Note: the PDK is modified. The flow below ran on IHP SG13G2 with a modified .lib file, in which the cells' delays, pin capacitances and power were randomly rescaled. The results are therefore not those of the original IHP SG13G2. The other PDK files (.lef, .gds, wire RC) are unchanged.

[src/rtl/mux_rr_arbiter_pkg.sv]
// Shared encodings for the round-robin MUX front end.
package mux_rr_arbiter_pkg;

   typedef enum logic [1:0] {
      ST_IDLE  = 2'd0,
      ST_GNT_A = 2'd1,
      ST_GNT_B = 2'd2
   } state_e;

   localparam logic SEL_A = 1'b0;
   localparam logic SEL_B = 1'b1;

endpackage

[src/rtl/mux_out_reg.sv]
// Output holding register for the arbitrated channel: one beat of data plus its valid flag.
// space tells the arbiter whether a new beat may be accepted this cycle.
module mux_out_reg #(
   parameter int WIDTH = 8
) (
   input  logic             CLK,
   input  logic             RST_N,
   input  logic             load,
   input  logic [WIDTH-1:0] load_data,
   input  logic             x_ready,
   output logic [WIDTH-1:0] x,
   output logic             x_valid,
   output logic             space
);

   logic [WIDTH-1:0] x_q, x_d;
   logic             x_valid_q, x_valid_d;

   // Load a new beat, drop a consumed one, otherwise hold.
   always_comb begin
      x_d       = x_q;
      x_valid_d = x_valid_q;
      if (load) begin
         x_d       = load_data;
         x_valid_d = 1'b1;
      end else if (x_ready) begin
         x_valid_d = 1'b0;
      end
   end

   // Register update; reset discards any beat in flight.
   always_ff @(posedge CLK or negedge RST_N) begin
      if (!RST_N) begin
         x_q       <= '0;
         x_valid_q <= 1'b0;
      end else begin
         x_q       <= x_d;
         x_valid_q <= x_valid_d;
      end
   end

   assign x       = x_q;
   assign x_valid = x_valid_q;
   assign space   = !x_valid_q || x_ready;

endmodule

[src/rtl/mux_rr_arbiter.sv]
// Round-robin arbiter with bounded bursts in front of the 2:1 MUX.
//
//  state    | meaning
//  ---------+-----------------------------------------------------------
//  ST_IDLE  | no grant; S holds the previous select; no transfers
//  ST_GNT_A | channel A granted; A_READY follows output space
//  ST_GNT_B | channel B granted; B_READY follows output space
//
// The burst limit is tracked as a down-counter of beats left before the
// granted side must yield to a waiting peer; it saturates at zero.
module mux_rr_arbiter
   import mux_rr_arbiter_pkg::*;
#(
   parameter int WIDTH = 8,
   parameter int BURST = 4,
   parameter int CNT_W = 3
) (
   input  logic             CLK,
   input  logic             RST_N,
   input  logic [WIDTH-1:0] A,
   input  logic             A_VALID,
   output logic             A_READY,
   input  logic [WIDTH-1:0] B,
   input  logic             B_VALID,
   output logic             B_READY,
   output logic             S,
   output logic [WIDTH-1:0] X,
   output logic             X_VALID,
   input  logic             X_READY
);

   localparam logic [CNT_W-1:0] LEFT_FULL = CNT_W'(BURST);
   localparam logic [CNT_W-1:0] LEFT_ONE  = CNT_W'(1);

   state_e           state_q, state_d;
   logic             s_q, s_d;
   logic             last_q, last_d;    // 1: B was granted last
   logic [CNT_W-1:0] left_q, left_d;

   logic             space;
   logic             own_is_b;
   logic             own_valid;
   logic             oth_valid;
   logic             xfer;
   logic             burst_done;
   logic [WIDTH-1:0] win_data;

   assign own_is_b   = (state_q == ST_GNT_B);
   assign own_valid  = own_is_b ? B_VALID : A_VALID;
   assign oth_valid  = own_is_b ? A_VALID : B_VALID;
   assign A_READY    = (state_q == ST_GNT_A) && space;
   assign B_READY    = (state_q == ST_GNT_B) && space;
   assign xfer       = (A_VALID && A_READY) || (B_VALID && B_READY);
   assign win_data   = own_is_b ? B : A;
   assign burst_done = (left_q == '0) || ((left_q == LEFT_ONE) && xfer);
   assign S          = s_q;

   mux_out_reg #(
      .WIDTH (WIDTH)
   ) u_out_reg (
      .CLK       (CLK),
      .RST_N     (RST_N),
      .load      (xfer),
      .load_data (win_data),
      .x_ready   (X_READY),
      .x         (X),
      .x_valid   (X_VALID),
      .space     (space)
   );

   // Grant selection, burst accounting and round-robin history.
   always_comb begin
      state_d = state_q;
      s_d     = s_q;
      last_d  = last_q;
      left_d  = left_q;
      unique case (state_q)
         ST_IDLE: begin
            if (A_VALID && (!B_VALID || last_q)) begin
               state_d = ST_GNT_A;
               s_d     = SEL_A;
            end else if (B_VALID) begin
               state_d = ST_GNT_B;
               s_d     = SEL_B;
            end
         end
         ST_GNT_A, ST_GNT_B: begin
            if (oth_valid && (burst_done || !own_valid)) begin
               state_d = own_is_b ? ST_GNT_A : ST_GNT_B;
               s_d     = own_is_b ? SEL_A : SEL_B;
               left_d  = LEFT_FULL;
               last_d  = own_is_b;
            end else if (!own_valid) begin
               state_d = ST_IDLE;
               left_d  = LEFT_FULL;
               last_d  = own_is_b;
            end else if (xfer && (left_q != '0)) begin
               left_d  = left_q - LEFT_ONE;
            end
         end
         default: begin
            state_d = ST_IDLE;
            left_d  = LEFT_FULL;
         end
      endcase
   end

   // Arbiter state registers; reset leaves A first in line on a tie.
   always_ff @(posedge CLK or negedge RST_N) begin
      if (!RST_N) begin
         state_q <= ST_IDLE;
         s_q     <= SEL_A;
         last_q  <= 1'b1;
         left_q  <= LEFT_FULL;
      end else begin
         state_q <= state_d;
         s_q     <= s_d;
         last_q  <= last_d;
         left_q  <= left_d;
      end
   end

endmodule

[config.mk]
export PLATFORM = ihp-sg13g2
export DESIGN_NAME = mux_rr_arbiter
export DESIGN_NICKNAME = d
export VERILOG_FILES = /design/src/rtl/mux_rr_arbiter_pkg.sv /design/src/rtl/mux_out_reg.sv /design/src/rtl/mux_rr_arbiter.sv
export SDC_FILE = /design/constraint.sdc
export NUM_CORES = 1
export LEC_CHECK = 0
export ABC_AREA = 1
export BUFFER_PORTS_ARGS = -buffer_cell sg13g2_buf_2
export CELL_PAD_IN_SITES_DETAIL_PLACEMENT = 0
export CELL_PAD_IN_SITES_GLOBAL_PLACEMENT = 1
export CORE_MARGIN = 20
export CORE_UTILIZATION = 30
export CTS_CLUSTER_DIAMETER = 100
export CTS_CLUSTER_SIZE = 7
export DETAILED_ROUTE_END_ITERATION = 10
export LIB_FILES = /design/modified/sg13g2_stdcell_typ_1p20V_25C.lib
export PLACE_DENSITY = 0.76
export SYNTH_ARGS = -nofsm -noshare
export SYNTH_HDL_FRONTEND = slang
export SYNTH_SLANG_ARGS = --single-unit
[constraint.sdc]
create_clock -name CLK -period 0.8 [get_ports CLK]
set_input_delay 0.16 -clock CLK [delete_from_list [all_inputs] [get_ports CLK]]
set_output_delay 0.16 -clock CLK [all_outputs]
set_load 0.005 [all_outputs]
[ihp-sg13g2_excerpts/config.mk]
# From ihp-sg13g2/config.mk (excerpt)
# A value set with ?= is a default, which the design's own settings replace.
export DONT_USE_CELLS += \
sg13g2_lgcp_1 \
sg13g2_sighold \
sg13g2_slgcp_1 \
sg13g2_dfrbp_2
export IO_PLACER_V ?= Metal2
export IO_PLACER_H ?= Metal3
export MIN_ROUTING_LAYER    ?= Metal2
export MAX_ROUTING_LAYER    ?= Metal5
[ihp-sg13g2_excerpts/tech.lef]
# From ihp-sg13g2/lef/sg13g2_tech.lef (excerpt)
LAYER Metal2
  TYPE ROUTING ;
  DIRECTION VERTICAL ;
  PITCH 0.48 ;
  WIDTH 0.20 ;
END Metal2
LAYER Metal3
  TYPE ROUTING ;
  DIRECTION HORIZONTAL ;
  PITCH 0.42 ;
  WIDTH 0.20 ;
END Metal3
LAYER Metal4
  TYPE ROUTING ;
  DIRECTION VERTICAL ;
  PITCH 0.48 ;
  WIDTH 0.20 ;
END Metal4
LAYER Metal5
  TYPE ROUTING ;
  DIRECTION HORIZONTAL ;
  PITCH 0.42 ;
  WIDTH 0.20 ;
END Metal5
# From ihp-sg13g2/lef/sg13g2_stdcell.lef (excerpt)
SITE CoreSite
  CLASS CORE ;
  SIZE 0.48 BY 3.78 ;
END CoreSite
[ihp-sg13g2_excerpts/setRC.tcl]
# From ihp-sg13g2/setRC.tcl (excerpt)
# Resistance in kohm and capacitance in pF, per um of wire. Final timing uses extracted values instead.
set_layer_rc -layer Metal2 -resistance 2.53519E-03 -capacitance 1.69121E-04
set_layer_rc -layer Metal3 -resistance 1.54329E-03 -capacitance 1.82832E-04
set_layer_rc -layer Metal4 -resistance 6.31424E-04 -capacitance 1.66454E-04
set_layer_rc -layer Metal5 -resistance 6.84051E-04 -capacitance 8.57431E-05
set_wire_rc -signal -resistance 2.07259E-03 -capacitance 1.73072E-04
set_wire_rc -clock -resistance 2.48603E-03 -capacitance 1.44812E-04
[ihp-sg13g2_excerpts/modified/cells.lib]
/* Modified .lib (not the original IHP SG13G2 values) */
/* An excerpt, not the whole library; the values are the modified ones that the flow read. It holds,
   for a selection of cell families, the type with the most instances after synthesis of the first
   run. It also covers part of the worst setup path after layout of the first run. Some of that
   path's arcs have their delay table, with only the index points near the path's slews and loads.
   The other tables are samples, cut to their first index points. Everything else is left out. */
/* /design/modified/sg13g2_stdcell_typ_1p20V_25C.lib (modified) */
library (sg13g2_stdcell_typ_1p20V_25C) {
  delay_model : table_lookup;
  capacitive_load_unit (1,pf);
  leakage_power_unit : "1pW";
  time_unit : "1ns";
  voltage_unit : "1V";
  input_threshold_pct_fall : 50;
  input_threshold_pct_rise : 50;
  nom_voltage : 1.2;
  output_threshold_pct_fall : 50;
  output_threshold_pct_rise : 50;
  slew_lower_threshold_pct_fall : 20;
  slew_lower_threshold_pct_rise : 20;
  slew_upper_threshold_pct_fall : 80;
  slew_upper_threshold_pct_rise : 80;
  power_lut_template (POWER_7x7ds1) {
    variable_1 : input_transition_time;
    variable_2 : total_output_net_capacitance;
  }
  lu_table_template (TIMING_DELAY_7x7ds1) {
    variable_1 : input_net_transition;
    variable_2 : total_output_net_capacitance;
  }
  power_lut_template (passive_POWER_7x1ds1) {
    variable_1 : input_transition_time;
  }
  cell (sg13g2_a21oi_1) {
    area : 9.072;
    cell_leakage_power : 210.638;
    pin (Y) {
      direction : "output";
      function : "!((A1*A2)+B1)";
      timing () {
        related_pin : "A1";
        timing_sense : negative_unate;
        timing_type : combinational;
        cell_rise (TIMING_DELAY_7x7ds1) {
          index_1 ("0.0186, 0.0966, 0.174");
          index_2 ("0.001, 0.0234");
          values ( \
            "0.0379973, 0.144749", \
            "0.0588447, 0.171041", \
            "0.0702566, 0.193146" \
          );
        }
      }
    }
    pin (A1) {
      direction : "input";
      capacitance : 0.00289336;
    }
    pin (A2) {
      direction : "input";
      capacitance : 0.00292751;
    }
    pin (B1) {
      direction : "input";
      capacitance : 0.00276316;
    }
  }
  cell (sg13g2_buf_2) {
    area : 9.072;
    pin (X) {
      direction : "output";
      function : "A";
      timing () {
        related_pin : "A";
        timing_sense : positive_unate;
        timing_type : combinational;
        cell_rise (TIMING_DELAY_7x7ds1) {
          index_1 ("0.0186, 0.0966, 0.174");
          index_2 ("0.001, 0.0468, 0.078");
          values ( \
            "0.056629, 0.127464, 0.171667", \
            "0.0944435, 0.16637, 0.210524", \
            "0.11891, 0.192333, 0.236555" \
          );
        }
      }
    }
    pin (A) {
      direction : "input";
      capacitance : 0.00225256;
    }
  }
  cell (sg13g2_buf_4) {
    area : 14.5152;
    cell_leakage_power : 414.945;
    pin (X) {
      direction : "output";
      function : "A";
    }
    pin (A) {
      direction : "input";
      capacitance : 0.00318385;
    }
  }
  cell (sg13g2_dfrbpq_1) {
    area : 48.9888;
    cell_leakage_power : 622.83;
    pin (Q) {
      direction : "output";
      function : "IQ";
    }
    pin (CLK) {
      direction : "input";
      capacitance : 0.00238192;
      internal_power () {
        rise_power (passive_POWER_7x1ds1) {
          index_1 ("0.0186, 0.0966, 0.174");
          values ( \
            "0.0151341, 0.0146049, 0.0146411" \
          );
        }
      }
    }
    pin (D) {
      direction : "input";
      capacitance : 0.00122087;
    }
    pin (RESET_B) {
      direction : "input";
      capacitance : 0.00437453;
    }
    ff (IQ,IQN) {
      clear : "RESET_B'";
      clocked_on : "CLK";
      next_state : "D";
    }
  }
  cell (sg13g2_dfrbpq_2) {
    area : 50.8032;
    pin (Q) {
      direction : "output";
      function : "IQ";
      timing () {
        related_pin : "CLK";
        timing_sense : non_unate;
        timing_type : rising_edge;
        cell_rise (TIMING_DELAY_7x7ds1) {
          index_1 ("0.0186, 0.0966, 0.174");
          index_2 ("0.001, 0.0468, 0.078");
          values ( \
            "0.165804, 0.236853, 0.279976", \
            "0.202978, 0.274017, 0.317108", \
            "0.228408, 0.299431, 0.342482" \
          );
        }
      }
    }
    pin (CLK) {
      direction : "input";
      capacitance : 0.00238999;
    }
    pin (D) {
      direction : "input";
      capacitance : 0.00122402;
    }
    pin (RESET_B) {
      direction : "input";
      capacitance : 0.00441242;
    }
    ff (IQ,IQN) {
      clear : "RESET_B'";
      clocked_on : "CLK";
      next_state : "D";
    }
  }
  cell (sg13g2_inv_1) {
    area : 5.4432;
    cell_leakage_power : 63.6332;
    pin (Y) {
      direction : "output";
      function : "!(A)";
      timing () {
        related_pin : "A";
        timing_sense : negative_unate;
        timing_type : combinational;
        cell_rise (TIMING_DELAY_7x7ds1) {
          index_1 ("0.0186, 0.0966, 0.174");
          index_2 ("0.001, 0.0234, 0.039");
          values ( \
            "0.013984, 0.0577299, 0.0871332", \
            "0.0270867, 0.0866177, 0.117193", \
            "0.0336323, 0.1095, 0.143641" \
          );
        }
      }
    }
    pin (A) {
      direction : "input";
      capacitance : 0.00286745;
    }
  }
  cell (sg13g2_nand2_1) {
    area : 7.2576;
    cell_leakage_power : 176.303;
    pin (Y) {
      direction : "output";
      function : "!(A*B)";
      internal_power () {
        related_pin : "B";
        rise_power (POWER_7x7ds1) {
          index_1 ("0.0186, 0.0966, 0.174");
          index_2 ("0.001, 0.0234, 0.039");
          values ( \
            "0.00201406, 0.00216639, 0.00214091", \
            "0.00185655, 0.00202584, 0.0020312", \
            "0.00197667, 0.00196217, 0.00200048" \
          );
        }
      }
    }
    pin (A) {
      direction : "input";
      capacitance : 0.0026262;
    }
    pin (B) {
      direction : "input";
      capacitance : 0.00271009;
    }
  }
  cell (sg13g2_nand2_2) {
    area : 10.8864;
    pin (Y) {
      direction : "output";
      function : "!(A*B)";
      timing () {
        related_pin : "B";
        timing_sense : negative_unate;
        timing_type : combinational;
        cell_fall (TIMING_DELAY_7x7ds1) {
          index_1 ("0.0186, 0.0966");
          index_2 ("0.001, 0.0468");
          values ( \
            "0.0197885, 0.0785792", \
            "0.0338397, 0.10039" \
          );
        }
      }
    }
    pin (A) {
      direction : "input";
      capacitance : 0.00508837;
    }
    pin (B) {
      direction : "input";
      capacitance : 0.00519895;
    }
  }
  cell (sg13g2_nor2_1) {
    area : 7.2576;
    pin (Y) {
      direction : "output";
      function : "!(A+B)";
      timing () {
        related_pin : "A";
        timing_sense : negative_unate;
        timing_type : combinational;
        cell_rise (TIMING_DELAY_7x7ds1) {
          index_1 ("0.0186, 0.0966");
          index_2 ("0.001, 0.0234");
          values ( \
            "0.0293635, 0.121042", \
            "0.0459274, 0.142828" \
          );
        }
      }
    }
    pin (A) {
      direction : "input";
      capacitance : 0.00261498;
    }
    pin (B) {
      direction : "input";
      capacitance : 0.00251039;
    }
  }
  cell (sg13g2_nor2b_1) {
    area : 9.072;
    cell_leakage_power : 127.653;
    pin (Y) {
      direction : "output";
      function : "!(A+!B_N)";
      internal_power () {
        related_pin : "B_N";
        rise_power (POWER_7x7ds1) {
          index_1 ("0.0186, 0.0966");
          index_2 ("0.001, 0.0234, 0.039");
          values ( \
            "0.00427852, 0.00444254, 0.00443083", \
            "0.00418083, 0.00439076, 0.00448263" \
          );
        }
      }
    }
    pin (A) {
      direction : "input";
      capacitance : 0.00251419;
    }
    pin (B_N) {
      direction : "input";
      capacitance : 0.0019487;
    }
  }
  cell (sg13g2_o21ai_1) {
    area : 9.072;
    cell_leakage_power : 193.759;
    pin (Y) {
      direction : "output";
      function : "!((A1+A2)*B1)";
      timing () {
        related_pin : "A1";
        timing_sense : negative_unate;
        timing_type : combinational;
        cell_rise (TIMING_DELAY_7x7ds1) {
          index_1 ("0.0186, 0.0966");
          index_2 ("0.001, 0.0234");
          values ( \
            "0.0655047, 0.219154", \
            "0.0934413, 0.250911" \
          );
        }
      }
    }
    pin (A1) {
      direction : "input";
      capacitance : 0.00384357;
    }
    pin (A2) {
      direction : "input";
      capacitance : 0.00380828;
    }
    pin (B1) {
      direction : "input";
      capacitance : 0.00365898;
    }
  }
  cell (sg13g2_xnor2_1) {
    area : 14.5152;
    cell_leakage_power : 336.947;
    pin (Y) {
      direction : "output";
      function : "!(A^B)";
      timing () {
        related_pin : "A";
        timing_sense : non_unate;
        timing_type : combinational;
        cell_rise (TIMING_DELAY_7x7ds1) {
          index_1 ("0.0186, 0.0966");
          index_2 ("0.001, 0.0234");
          values ( \
            "0.0543961, 0.186415", \
            "0.0819378, 0.218583" \
          );
        }
      }
    }
    pin (A) {
      direction : "input";
      capacitance : 0.00528448;
    }
    pin (B) {
      direction : "input";
      capacitance : 0.00478301;
    }
  }
}
# results with the modified .lib
# After elaboration in Yosys (flattened, before gate mapping)
# Index checks and enable logic that the tools add are counted.
dict set report word_totals {
  input_bits 21
  reg_bits 16
  output_inout_bits 12
}
dict set report classes {
  n_mux 22
  add_sub_neg 1
  reduce_logical 26
  bitwise 1
  n_eq_ne 8
}
# op n
set op_table {}
lappend op_table {{$mux W1} 10}
lappend op_table {{$mux W2} 5}
lappend op_table {{$mux W3} 3}
lappend op_table {{$logic_and A1 B1 Y1} 8}
lappend op_table {{$mux W8} 1}
lappend op_table {{$ne A3 B3 Y1 const B} 2}
lappend op_table {{$pmux W3 S2} 1}
lappend op_table {{$reduce_and A2 Y1} 3}
lappend op_table {{$logic_or A1 B1 Y1} 5}
lappend op_table {{$ne A4 B4 Y1 const B} 1}
lappend op_table {{$pmux W2 S2} 1}
lappend op_table {{$reduce_bool A2 Y1} 2}
lappend op_table {{$eq A3 B1 Y1 const B} 1}
lappend op_table {{$logic_not A1 Y1} 3}
lappend op_table {{$logic_not A3 Y1} 1}
lappend op_table {{$reduce_and A3 Y1} 1}
lappend op_table {{$reduce_bool A3 Y1} 1}
lappend op_table {{$sub A3 B1 Y3 const B} 1}
lappend op_table {{$eq A2 B1 Y1 const B} 1}
lappend op_table {{$eq A2 B2 Y1 const B} 1}
lappend op_table {{$logic_not A2 Y1} 1}
lappend op_table {{$ne A2 B1 Y1 const B} 1}
lappend op_table {{$ne A2 B2 Y1 const B} 1}
lappend op_table {{$pmux W1 S2} 1}
lappend op_table {{other kinds (2)} 2}

# Logic depth before layout (Yosys ltp)
# Gate-level depths: netlist of the first run.
dict set report logic_depth {
  depth_word 11
  depth_mapped 14
  mapped_depth_nobuf 14
}

# Modules after synthesis
# A second synthesis of the first run with hierarchy kept.
dict set report unflattened {
  cells_unflattened 126
  hier_area_um2 1883.3
}
# mod area_each_um2 cells_each seq_area_each_um2 instances
set modules_own_cells {}
lappend modules_own_cells {mux_rr_arbiter 1110.4 88 342.9 1}
lappend modules_own_cells {mux_out_reg 772.9 38 440.9 1}

# Worst setup path before layout of the first run
# OpenSTA, ideal clock, no wires.
dict set report synth_path {
  kind {register to register}
  from {reg state_q[0]}
  to {reg left_q[1]}
  path_stages_with_launch 13
  arrival_ps 570
  path_slack_ps 118
  t_required_ps 688
  path_buffers 0
  path_cell_list {dfrbpq_1 -> inv_4 -> nand2_2 -> nand2_2 -> nand2_2 -> nand2_2 -> inv_2 -> nand2_2 -> nand2_2 -> nand4_1 -> nand2_2 -> nand2_1 -> nand2_1}
}
dict set report synth_via {
  elab_chain_len 10
  elab_cells_between_ends 23
  classes_between {eq/ne (3); mux (5); bitwise (1); reduce/logical (14)}
}
# item line
set synth_lines {}
lappend synth_lines {{start, declared} mux_rr_arbiter.sv:35} ;# state_e state_q, state_d;
lappend synth_lines {{start signal, assigned} mux_rr_arbiter.sv:116} ;# state_q <= state_d;
lappend synth_lines {{$eq A2 B1 Y1 or $eq A2 B2 Y1 (tied branches)} --}
lappend synth_lines {{$logic_and A1 B1 Y1, on equally long branches} {mux_rr_arbiter.sv:51, mux_rr_arbiter.sv:52}}
lappend synth_lines {{$logic_and A1 B1 Y1} mux_rr_arbiter.sv:53} ;# assign xfer = (A_VALID && A_READY) || (B_VALID && B_READY);
lappend synth_lines {{$logic_or A1 B1 Y1} mux_rr_arbiter.sv:53}
lappend synth_lines {{$logic_and A1 B1 Y1} mux_rr_arbiter.sv:55} ;# assign burst_done = (left_q == '0) || ((left_q == LEFT_ONE) && xfer);
lappend synth_lines {{$logic_or A1 B1 Y1} mux_rr_arbiter.sv:55}
lappend synth_lines {{$logic_or A1 B1 Y1} mux_rr_arbiter.sv:88} ;# if (oth_valid && (burst_done || !own_valid)) begin
lappend synth_lines {{$logic_and A1 B1 Y1} mux_rr_arbiter.sv:88}
lappend synth_lines {{$ne A4 B4 Y1 (no source line) or $mux W3 (tied branches)} --}
lappend synth_lines {{$reduce_and A2 Y1 (no source line) or $pmux W3 S2 (tied branches)} --}
lappend synth_lines {{end signal, assigned} mux_rr_arbiter.sv:119} ;# left_q <= left_d;
lappend synth_lines {{end, declared} mux_rr_arbiter.sv:38} ;# logic [CNT_W-1:0] left_q, left_d;
# Parallel ways exist; a longest one is shown, timed or not.
# A chain may end at the register's enable or synchronous reset.

# Worst setup path after layout of the first run
dict set report layout_path {
  from {reg state_q[1]}
  to {out B_READY}
}
dict set report layout_via {
  elab_chain_len 2
}
# item line
set layout_lines {}
lappend layout_lines {{$eq A2 B2 Y1} mux_rr_arbiter.sv:52} ;# assign B_READY = (state_q == ST_GNT_B) && space;
lappend layout_lines {{$logic_and A1 B1 Y1} mux_rr_arbiter.sv:52}
lappend layout_lines {{end, declared} mux_rr_arbiter.sv:25} ;# output logic B_READY,
# Every way passes these cells.

# Use of the excerpt's cells after synthesis of the first run
# cell n total_area_um2
set synth_cell_usage {}
lappend synth_cell_usage {nand2_1 34 246.8}
lappend synth_cell_usage {dfrbpq_1 16 783.8}
lappend synth_cell_usage {nor2b_1 12 108.9}
lappend synth_cell_usage {o21ai_1 10 90.7}
lappend synth_cell_usage {inv_1 10 54.4}
lappend synth_cell_usage {a21oi_1 9 81.6}
lappend synth_cell_usage {nand2_2 8 87.1}
lappend synth_cell_usage {nor2_1 6 43.5}
lappend synth_cell_usage {buf_4 1 14.5}
lappend synth_cell_usage {xnor2_1 1 14.5}
lappend synth_cell_usage {buf_2 1 9.1}
lappend synth_cell_usage {{other types (5)} 18 165.1}
lappend synth_cell_usage {{all cells} 126 1700.1}

# Slew, load and delay along the final worst setup path of the first run
# Loads are pin plus wire capacitance. Wire resistance can move a delay away from a plain table lookup.
dict set report layout_launch {
  kind {register to output}
  launch_clk_at_ns 0.1716
}
# cell arc edges input_wire_delay_ns in_slew_ns fanout load_pF cell_delay_ns
set layout_arcs {}
lappend layout_arcs {dfrbpq_2 {CLK -> Q} {rise -> rise} 0.0000 0.0314 6 0.0348 0.2240}
lappend layout_arcs {nand2_2 {B -> Y} {rise -> fall} 0.0004 0.0804 6 0.0356 0.0797}
lappend layout_arcs {nor2_1 {A -> Y} {fall -> rise} 0.0004 0.0700 1 0.0035 0.0509}
lappend layout_arcs {buf_2 {A -> X} {rise -> rise} 0.0000 0.0360 1 0.0073 0.0747}
dict set report layout_path_end {
  arrival_ns 0.6020
  t_required_ns 0.6400
  path_slack_ns 0.0380
}

# results with the modified .lib
==> reports/qor.yml, run 1 <==
total_power_mw: 4.222
grt_max_degree: 9
yosysWarnings: 1
rsz0062_at_grt: "true"
slew_viol_final: 0
wl_mm: 3.663
rrSetupSlack_ns: 0.04
fin_skew_ns: 0.004510
row_count: 19
hpwlAfterDp_mm: 2.889
insertion_delay_ns: 0.18
critPathSlowestCell: "dfrbpq_2"
grt_pass1_wl_mm: 5.724
numCtsBuffers: 5
cp-start-kind: "register"
ys_types: 16
wl_per_cell_um: 20.24
cts_tree: "done"
crit_arrival_ns: 0.60
power.switching_mw: 1.107
numClockSinks: 16
detail_route.vias_per_cell: 5.309
finalHoldViolCount: 0
internal-power_mw: 3.115
hold_path_class: "in -> reg"
fin_nets: 204
layout_commonest_cell: "buf_2"
route.detailed.drc: 0
critPathCaptureType: "primary output"
dp_cells: 163
cts.path.max_buffers: 2
antenna_left: 0
port_buffers: 32
tightest_slew_ns: 0.1387
synth_nets: 147
clkSlewWorstSetupHoldPaths_ns: 0.04
final_cells: 181
cp.required_ns: 0.64
initial_core_util_pct: 31.61
final_util_pct: 41.30
synth_cells: 126
outcome: "finished clean"
first_global_vias: 924
globalplace.congestion: 0.5005
combPwrFrac_pct: 35.4
path_buf_inv: 1
clock_power_share_pct: 8.5
crit_type: "reg -> out"
syn_avg_cell_area_um2: 13.49
whs_ns: 0.1625
min_period_ns: 0.7620
vias: 961
synth_area_leaders: "dfrbpq_1 (46%), nand2_1 (15%), nand3_1 (6.4%), nor2b_1 (6.4%), o21ai_1 (5.3%)"
path_cells: "nand2_2 -> nor2_1 -> buf_2"
drt_iter0_drc: 61
max_cap_viol_count: 0
pwr_density_cell_nw_per_um2: 1901
cp_max_fo: 6
drv_fanout: 0
fmax_mhz: 1312
ios: 33
max_slew_margin_pct: 94.47
synth-seq-area-share_pct: 46.10
cts_hold_buffers: 0
taps: 0
die_area_um2: 13290
fin_setup_tns_ns: 0
leakage_nw: 228.7
fill_cells: 370
syn2layout_area_growth_pct: 30.63
ys_ff_latch: 16
synth_top_area_cell: "dfrbpq_1"
vdd_ir_drop_max_uv: 5777
setup_violations: 0
sw_frac_of_total_pct: 26.22
final_cell_mix: "buf_2 (36), nand2_1 (33), buf_1 (15)"
pwr-share-seq_pct: 56.1
drtPass1Iterations: 4
h-tree-depth: 2
die_w_um: 115.3
die_height_um: 115.3
grt_usage_pct: 3.862
max_stage_delay_ns: 0.22
antenna_found_initial: 0
cp_top_family: "flip-flops"
coreArea_um2: 5378
period_share_pct: 95.25
num_antenna_cells: 0
yosys.area.top_type_share_pct: 46.10
drive_above_1_share_pct: 33.15
grt_overflow_total: 0
cts_root_buf: "buf_4"
syn_area_um2: 1700
[cells in the mapped netlist (all sizes together)]
cell     n
nand2b   3
nand4    1
nor2     6
buf      2
nand2   42
dfrbpq  16
nand3   12
a21oi    9
xnor2    1
inv     12
nor2b   12
o21ai   10
[state kept, by name (all words and copies together) (netlist names)]
| register | count |
|---|---|
| u_out_reg.x_valid | 1 |
| u_out_reg.x | 8 |
| state_q | 2 |
| S | 1 |
| last_q | 1 |
| left_q | 3 |
[worst register-to-register path: stages, from the launching register on]
cell and delay, ns:
dfrbpq_2 0.22, nand2_2 0.08, buf_1 0.08, nand2_1 0.04
nand4_1 0.14, nand2_2 0.04, nand2_1 0.03, nand2_1 0.02
[path summary, 6_finish.rpt]
path,startpoint,to,depth (start not counted)
hold reg to reg,S,S,2
min in group asynchronous,RST_N,u_out_reg.x_valid,1
setup / recovery,state_q[1],B_READY,3
max in group asynchronous,RST_N,u_out_reg.x[5],2
setup reg to reg,state_q[1],left_q[1],7
hold / removal,X_READY,u_out_reg.x_valid,3
[through the flow]
| stage | instance area, um^2 | setup slack (ns) |
|---|---|---|
| after global routing | 2221 | -0.01350 |
| after global placement | 2023 | 0.03866 |
| final | 2221 | 0.03797 |
| after CTS | 2097 | 0.002709 |
| after detailed placement | 2023 | 0.02369 |
| after floorplan | 1700 | 0.1180 |
[repair_timing]
| action | CTS | global route |
|---|---|---|
| gates resized for setup | 1 | 10 |
| pin swaps | 0 | 3 |
| setup endpoints to repair | 1 | 17 |
| setup buffers | 0 | 13 |
| cloned | 0 | 0 |
[metal layers]
metal	share of wire [%]	up-vias	wire, um	GRT usage (%)
Metal1	-	527	-	-
Metal2	60	414	2203	10.58
Metal3	38	20	1384	5.538
Metal4	2.1	0	76	0
Metal5	0	-	0	0
[area by class of cell]
type | count | area, um^2 | area share (%)
Timing Repair Buffer | 52 | 450.0 | 20.26
Multi-Input combinational cell | 96 | 834.6 | 37.58
Sequential cell | 16 | 787.5 | 35.46
Inverter | 12 | 76.20 | 3.431
Clock buffer | 5 | 72.58 | 3.268
[power by group through the flow]
| stage | logic [mW] | clock network (mW) | registers, mW |
|---|---|---|---|
| finish | 1.50 | 0.359 | 2.37 |
| global route | 1.71 | 0.411 | 2.40 |
| CTS | 1.36 | 0.377 | 2.36 |
| detailed placement | 1.35 | 0 | 2.36 |
| global placement | 1.35 | 0 | 2.36 |
| floorplan | 0.917 | 0 | 2.34 |
[kinds of logic after synthesis]
kind of cell | after synthesis | share of synthesized area (%)
AO/OA/AOI/OAI | 19 | 10.14
XOR/XNOR | 1 | 0.8538
buffers and inverters | 14 | 5.656
flip-flops | 16 | 46.10
AND/OR/NAND/NOR | 76 | 37.25
No activity file was read; power rests on OpenSTA's default activity.
==> run 2, diff against run 1 <==
--- a/config.mk
+++ b/config.mk
@@ -6,16 +6,17 @@
 export NUM_CORES = 1
 export LEC_CHECK = 0
 export ABC_AREA = 1
+export ABC_CLOCK_PERIOD_IN_PS = 800
 export BUFFER_PORTS_ARGS = -buffer_cell sg13g2_buf_2
 export CELL_PAD_IN_SITES_DETAIL_PLACEMENT = 0
 export CELL_PAD_IN_SITES_GLOBAL_PLACEMENT = 1
 export CORE_MARGIN = 20
-export CORE_UTILIZATION = 30
+export CORE_UTILIZATION = 34
 export CTS_CLUSTER_DIAMETER = 100
 export CTS_CLUSTER_SIZE = 7
 export DETAILED_ROUTE_END_ITERATION = 10
 export LIB_FILES = /design/modified/sg13g2_stdcell_typ_1p20V_25C.lib
-export PLACE_DENSITY = 0.76
+export PLACE_DENSITY = 0.83
 export SYNTH_ARGS = -nofsm -noshare
 export SYNTH_HDL_FRONTEND = slang
 export SYNTH_SLANG_ARGS = --single-unit
# results with the modified .lib
==> reports/qor.yml, run 2 (synthesis results as in run 1) <==
outcome: "finished clean"
grt_overflow_total: 0  # unchanged
fin_nets: 198  # -2.9%
hold_path_class: "in -> reg"
clkSlewWorstSetupHoldPaths_ns: 0.03  # about the same
numClockSinks: 16  # unchanged
regArea_um2: 787.5  # unchanged
cp_max_fo: 4  # -2
hpwlAfterDp_mm: 3.110  # +7.7%
drtPass1Iterations: 4  # unchanged
metal4_usage_pct: 0  # unchanged
initial_core_util_pct: 37.75  # +6.1 points
cts_tree: "done"
dp_cells: 165  # +1.2%
cp-start-kind: "register"
ios: 33  # unchanged
wl_mm: 3.767  # +2.8%
pwr_density_cell_nw_per_um2: 1930  # +1.5%
numCtsBuffers: 5  # unchanged
syn2layout_area_growth_pct: 28.60
final_cells: 175  # -3.3%
setup_violations: 0  # unchanged
slew_viol_final: 0  # unchanged
die_w_um: 110.7  # -4.0%
detail_route.vias_per_cell: 5.286  # -0.45%
fill_cells: 278  # -25%
max_slew_margin_pct: 94.42  # about the same
insertion_delay_ns: 0.18  # about the same
grt_usage_pct: 4.449  # +0.59 points
wl_per_cell_um: 21.53  # +6.4%
first_global_vias: 944  # +2.2%
port_buffers: 32  # unchanged
vdd_ir_drop_max_uv: 11560  # +100%
antenna_left: 0  # unchanged
grt-busiest-layer: "Metal2"
max_cap_viol_count: 0  # unchanged
period_share_pct: 95.64  # +0.39 points
min_period_ns: 0.7651  # +0.003112 ns
die_area_um2: 12260  # -7.8%
drv_fanout: 0  # unchanged
layout_commonest_cell: "buf_2"
total_power_mw: 4.219  # about the same
grt_pass1_wl_mm: 5.745  # +0.37%
multi_input_area_um2: 834.6  # unchanged
cp.required_ns: 0.87  # +0.23 ns
final_cell_mix: "buf_2 (37), nand2_1 (33), dfrbpq_1 (14)"
cts.path.max_buffers: 2  # unchanged
drive_above_1_share_pct: 34.29  # +1.1 points
num_antenna_cells: 0  # unchanged
tightest_slew_ns: 0.1399  # +0.001185 ns
vias: 925  # -3.7%
coreArea_um2: 4503  # -16%
route.detailed.drc: 0  # unchanged
grt_util_metal2_pct: 12.13  # +1.5 points
row_count: 17  # -2
crit_arrival_ns: 0.83  # +0.23 ns
design_area_um2: 2186  # -1.6%
fmax_mhz: 1307  # -0.41%
rsz0062_at_grt: "true"
largest_reg_flops: 8  # unchanged
cts_root_buf: "buf_4"
antenna_found_initial: 0  # unchanged
groute.layer.metal3.usage_pct: 6.417  # +0.88 points
grt_max_degree: 9  # unchanged
critPathCaptureType: "register"
placed_cell_area_um2: 2038  # +0.72%
finalHoldViolCount: 0  # unchanged
taps: 0  # unchanged
globalplace.congestion: 0.5040  # +0.70%
crit_type: "reg -> reg"
die_height_um: 110.7  # -4.0%
drt_iter0_drc: 47  # -23%
fin_skew_ns: 0.004011  # -0.0004984 ns
h-tree-depth: 2  # unchanged
leakage_nw: 179.1  # -22%
-- run 2: area by class of cell --
| type | count | share of cell area (%) |
|---|---|---|
| multi-input cells | 96 | 38.17 |
| flip-flops and latches | 16 | 36.02 |
| clock buffers | 5 | 3.320 |
| inverters | 12 | 3.402 |
| repair buffers | 46 | 19.09 |
-- run 2: final timing paths --
check	end	start	cells past startpoint	slack [ns]
setup / recovery	S	state_q[0]	11	0.03
hold / removal	u_out_reg.x_valid	X_READY	3	0.17
setup reg to reg	S	state_q[0]	11	0.03
hold reg to reg	last_q	last_q	2	0.25
max in group asynchronous	u_out_reg.x_valid	RST_N	2	0.42
min in group asynchronous	left_q[2]	RST_N	1	0.22
-- run 2: per-stage QoR --
stage	hold slack, ns	setup slack, ns	util [%]	setup TNS [ns]
6_report	0.1664	0.03486	48.55	0
5_1_grt	0.1558	-0.02367	48.55	-0.06417
4_1_cts	0.1610	0.008246	46.90	0
3_5_place_dp	0.2409	0.02835	45.25	0
3_3_place_gp	0.2363	0.02319	45.25	0
2_1_floorplan	0.2273	0.1180	-	0
-- run 2: power by group --
group / switching, mW / internal [mW]
clock network: 0.164 / 0.203
registers: 0.142 / 2.21
logic: 0.816 / 0.682
total: 1.12 / 3.10
-- run 2: repair_timing --
| action | 4_1_cts | 5_1_grt |
|---|---|---|
| endpoints found under the setup margin | 1 | 16 |
| pin swaps | 0 | 1 |
| hold buffers | 0 | 0 |
| resized for setup | 1 | 10 |
| setup buffers | 0 | 5 |
-- run 2: layer usage --
metal | wire length [um] | share of wire [%] | up-vias
Metal1 | - | - | 512
Metal2 | 2330 | 62 | 404
Metal4 | 30 | 0.80 | 0
Metal3 | 1406 | 37 | 9
Metal5 | 0 | 0 | -
-- run 2: critical path: stages, from the launching register on --
cell and delay, ns:
dfrbpq_2 0.21, buf_1 0.09, nand3_1 0.06, nand2_2 0.03, nand3_1 0.04, nand2_2 0.02, nand2_2 0.04, nand2_1 0.03
nand2_1 0.03, inv_1 0.03, nand3_1 0.05, nand2_1 0.03
==> run 3, diff against run 2 <==
--- a/config.mk
+++ b/config.mk
@@ -6,17 +6,18 @@
 export NUM_CORES = 1
 export LEC_CHECK = 0
 export ABC_AREA = 1
-export ABC_CLOCK_PERIOD_IN_PS = 800
+export ABC_CLOCK_PERIOD_IN_PS = 870
 export BUFFER_PORTS_ARGS = -buffer_cell sg13g2_buf_2
+export CAP_MARGIN = 20
 export CELL_PAD_IN_SITES_DETAIL_PLACEMENT = 0
 export CELL_PAD_IN_SITES_GLOBAL_PLACEMENT = 1
 export CORE_MARGIN = 20
-export CORE_UTILIZATION = 34
+export CORE_UTILIZATION = 38
 export CTS_CLUSTER_DIAMETER = 100
 export CTS_CLUSTER_SIZE = 7
 export DETAILED_ROUTE_END_ITERATION = 10
 export LIB_FILES = /design/modified/sg13g2_stdcell_typ_1p20V_25C.lib
-export PLACE_DENSITY = 0.83
+export PLACE_DENSITY = 0.88
 export SYNTH_ARGS = -nofsm -noshare
 export SYNTH_HDL_FRONTEND = slang
 export SYNTH_SLANG_ARGS = --single-unit
==> constraint.sdc (replaced) <==
create_clock -name CLK -period 0.87 [get_ports CLK]
set_input_delay 0.174 -clock CLK [delete_from_list [all_inputs] [get_ports CLK]]
set_output_delay 0.174 -clock CLK [all_outputs]
set_load 0.005 [all_outputs]
# results with the modified .lib
==> reports/qor.yml, run 3 (synthesis results as in run 1) <==
final_cells: 177  # +1.1%
cts.path.max_buffers: 2  # unchanged
finalHoldViolCount: 0  # unchanged
fin_setup_tns_ns: 0  # unchanged
numClockSinks: 16  # unchanged
hold_path_class: "in -> async"
grt_max_degree: 9  # unchanged
globalplace.congestion: 0.5326  # +5.7%
hpwlAfterDp_mm: 2.881  # -7.4%
grt_pass1_wl_mm: 5.443  # -5.3%
vias: 897  # -3.0%
grt_usage_pct: 4.526  # +0.077 points
vdd_ir_drop_max_uv: 11680  # +1.0%
dp_cells: 163  # -1.2%
clkSlewWorstSetupHoldPaths_ns: 0.05  # +0.02 ns
min_period_ns: 0.8227
critPathSlowestCell: "dfrbpq_2"
grt_overflow_total: 0  # unchanged
cp.required_ns: 0.70  # -0.17 ns
ios: 33  # unchanged
tightest_slew_ns: 0.1694  # +0.02955 ns
syn2layout_area_growth_pct: 27.11
wl_per_cell_um: 20.45  # -5.0%
layout_commonest_cell: "buf_2"
rr_worst_depth: 13  # +2
insertion_delay_ns: 0.18  # about the same
die_w_um: 106.9  # -3.5%
crit_arrival_ns: 0.65  # -0.18 ns
crit_type: "reg -> out"
fmax_mhz: 1216
detail_route.vias_per_cell: 5.068  # -4.1%
drv_fanout: 0  # unchanged
row_count: 16  # -1
final_cell_mix: "buf_2 (38), nand2_1 (34), dfrbpq_1 (14), buf_1 (14)"
route.detailed.drc: 0  # unchanged
port_buffers: 32  # unchanged
cp_max_fo: 7  # +3
critPathCaptureType: "primary output"
antenna_found_initial: 0  # unchanged
die_height_um: 106.9  # -3.5%
period_share_pct: 94.56
cp_top_family: "flip-flops"
drive_above_1_share_pct: 30.51  # -3.8 points
first_global_vias: 895  # -5.2%
fin_skew_ns: 0.003001  # -0.001010 ns
leakage_nw: 144.7  # -19%
fin_nets: 200  # +1.0%
layout_setup_ws_ns: 0.04731  # +0.01245 ns
initial_core_util_pct: 42.13  # +4.4 points
num_antenna_cells: 0  # unchanged
outcome: "finished clean"
slew_viol_final: 0  # unchanged
path_buf_inv: 3  # +1
pre_cts_ws_ns: 0.09632  # +0.06797 ns
max_cap_viol_count: 0  # unchanged
drtPass1Iterations: 4  # unchanged
cts_root_buf: "buf_2"
cp-start-kind: "register"
pwr_density_cell_nw_per_um2: 1738  # -9.9%
crit_cells: 5  # -6
largest_reg_flops: 8  # unchanged
numCtsBuffers: 5  # unchanged
drt_iter0_drc: 23  # -51%
antenna_left: 0  # unchanged
max_stage_delay_ns: 0.20  # about the same
wl_mm: 3.619  # -3.9%
path_cells: "inv_4 -> nand2_2 -> buf_8 -> nor2_2 -> buf_2"
final_util_pct: 53.55  # +5.0 points
die_area_um2: 11420  # -6.8%
taps: 0  # unchanged
setup_violations: 0  # unchanged
h-tree-depth: 2  # unchanged
max_slew_margin_pct: 93.24  # -1.2 points
coreArea_um2: 4035  # -10%
cts_hold_buffers: 0  # unchanged
cts_tree: "done"
[run 3: cell type report]
type	count	area [um^2]
multi-input cells	96	831.0
flip-flops and latches	16	787.5
clock buffers	5	45.36
repair buffers	48	424.6
fillers	260	1874
inverters	12	72.58
[run 3: metrics by stage]
stage          hold slack, ns  total power [mW]  area (um^2)
4_1_cts                0.1681             3.690         2085
3_3_place_gp           0.2340             3.383         2019
3_5_place_dp           0.2401             3.405         2019
6_report               0.1718             3.756         2161
5_1_grt                0.1565             4.009         2161
2_1_floorplan          0.2273             2.992         1700
[run 3: report_power, final]
part           switching, mW  total (mW)  internal [mW]
clock                  0.143       0.244          0.101
combinational          0.721        1.35          0.632
sequential             0.131        2.16           2.03
[run 3: metal layers]
metal,wire (um),track usage [%],share of wire [%],up-vias
Metal3,1414,6.821,39,8
Metal5,0,0,0,-
Metal4,34,0,0.94,0
Metal1,-,-,-,518
Metal2,2170,11.93,60,371
[run 3: worst paths after layout]
check                           slack, ns           endpoint        from
worst max register to register       0.07          left_q[1]  state_q[0]
min in group CLK                     0.18  u_out_reg.x_valid     X_READY
max in group asynchronous            0.47     u_out_reg.x[0]       RST_N
worst max-delay path                 0.05            B_READY  state_q[0]
worst min register to register       0.25                  S           S
worst min-delay path                 0.17     u_out_reg.x[4]       RST_N
[run 3: timing repair]
item | 4_1_cts | 5_1_grt
setup endpoints to repair | 2 | 2
gates resized for setup | 4 | 3
setup buffers | 0 | 9
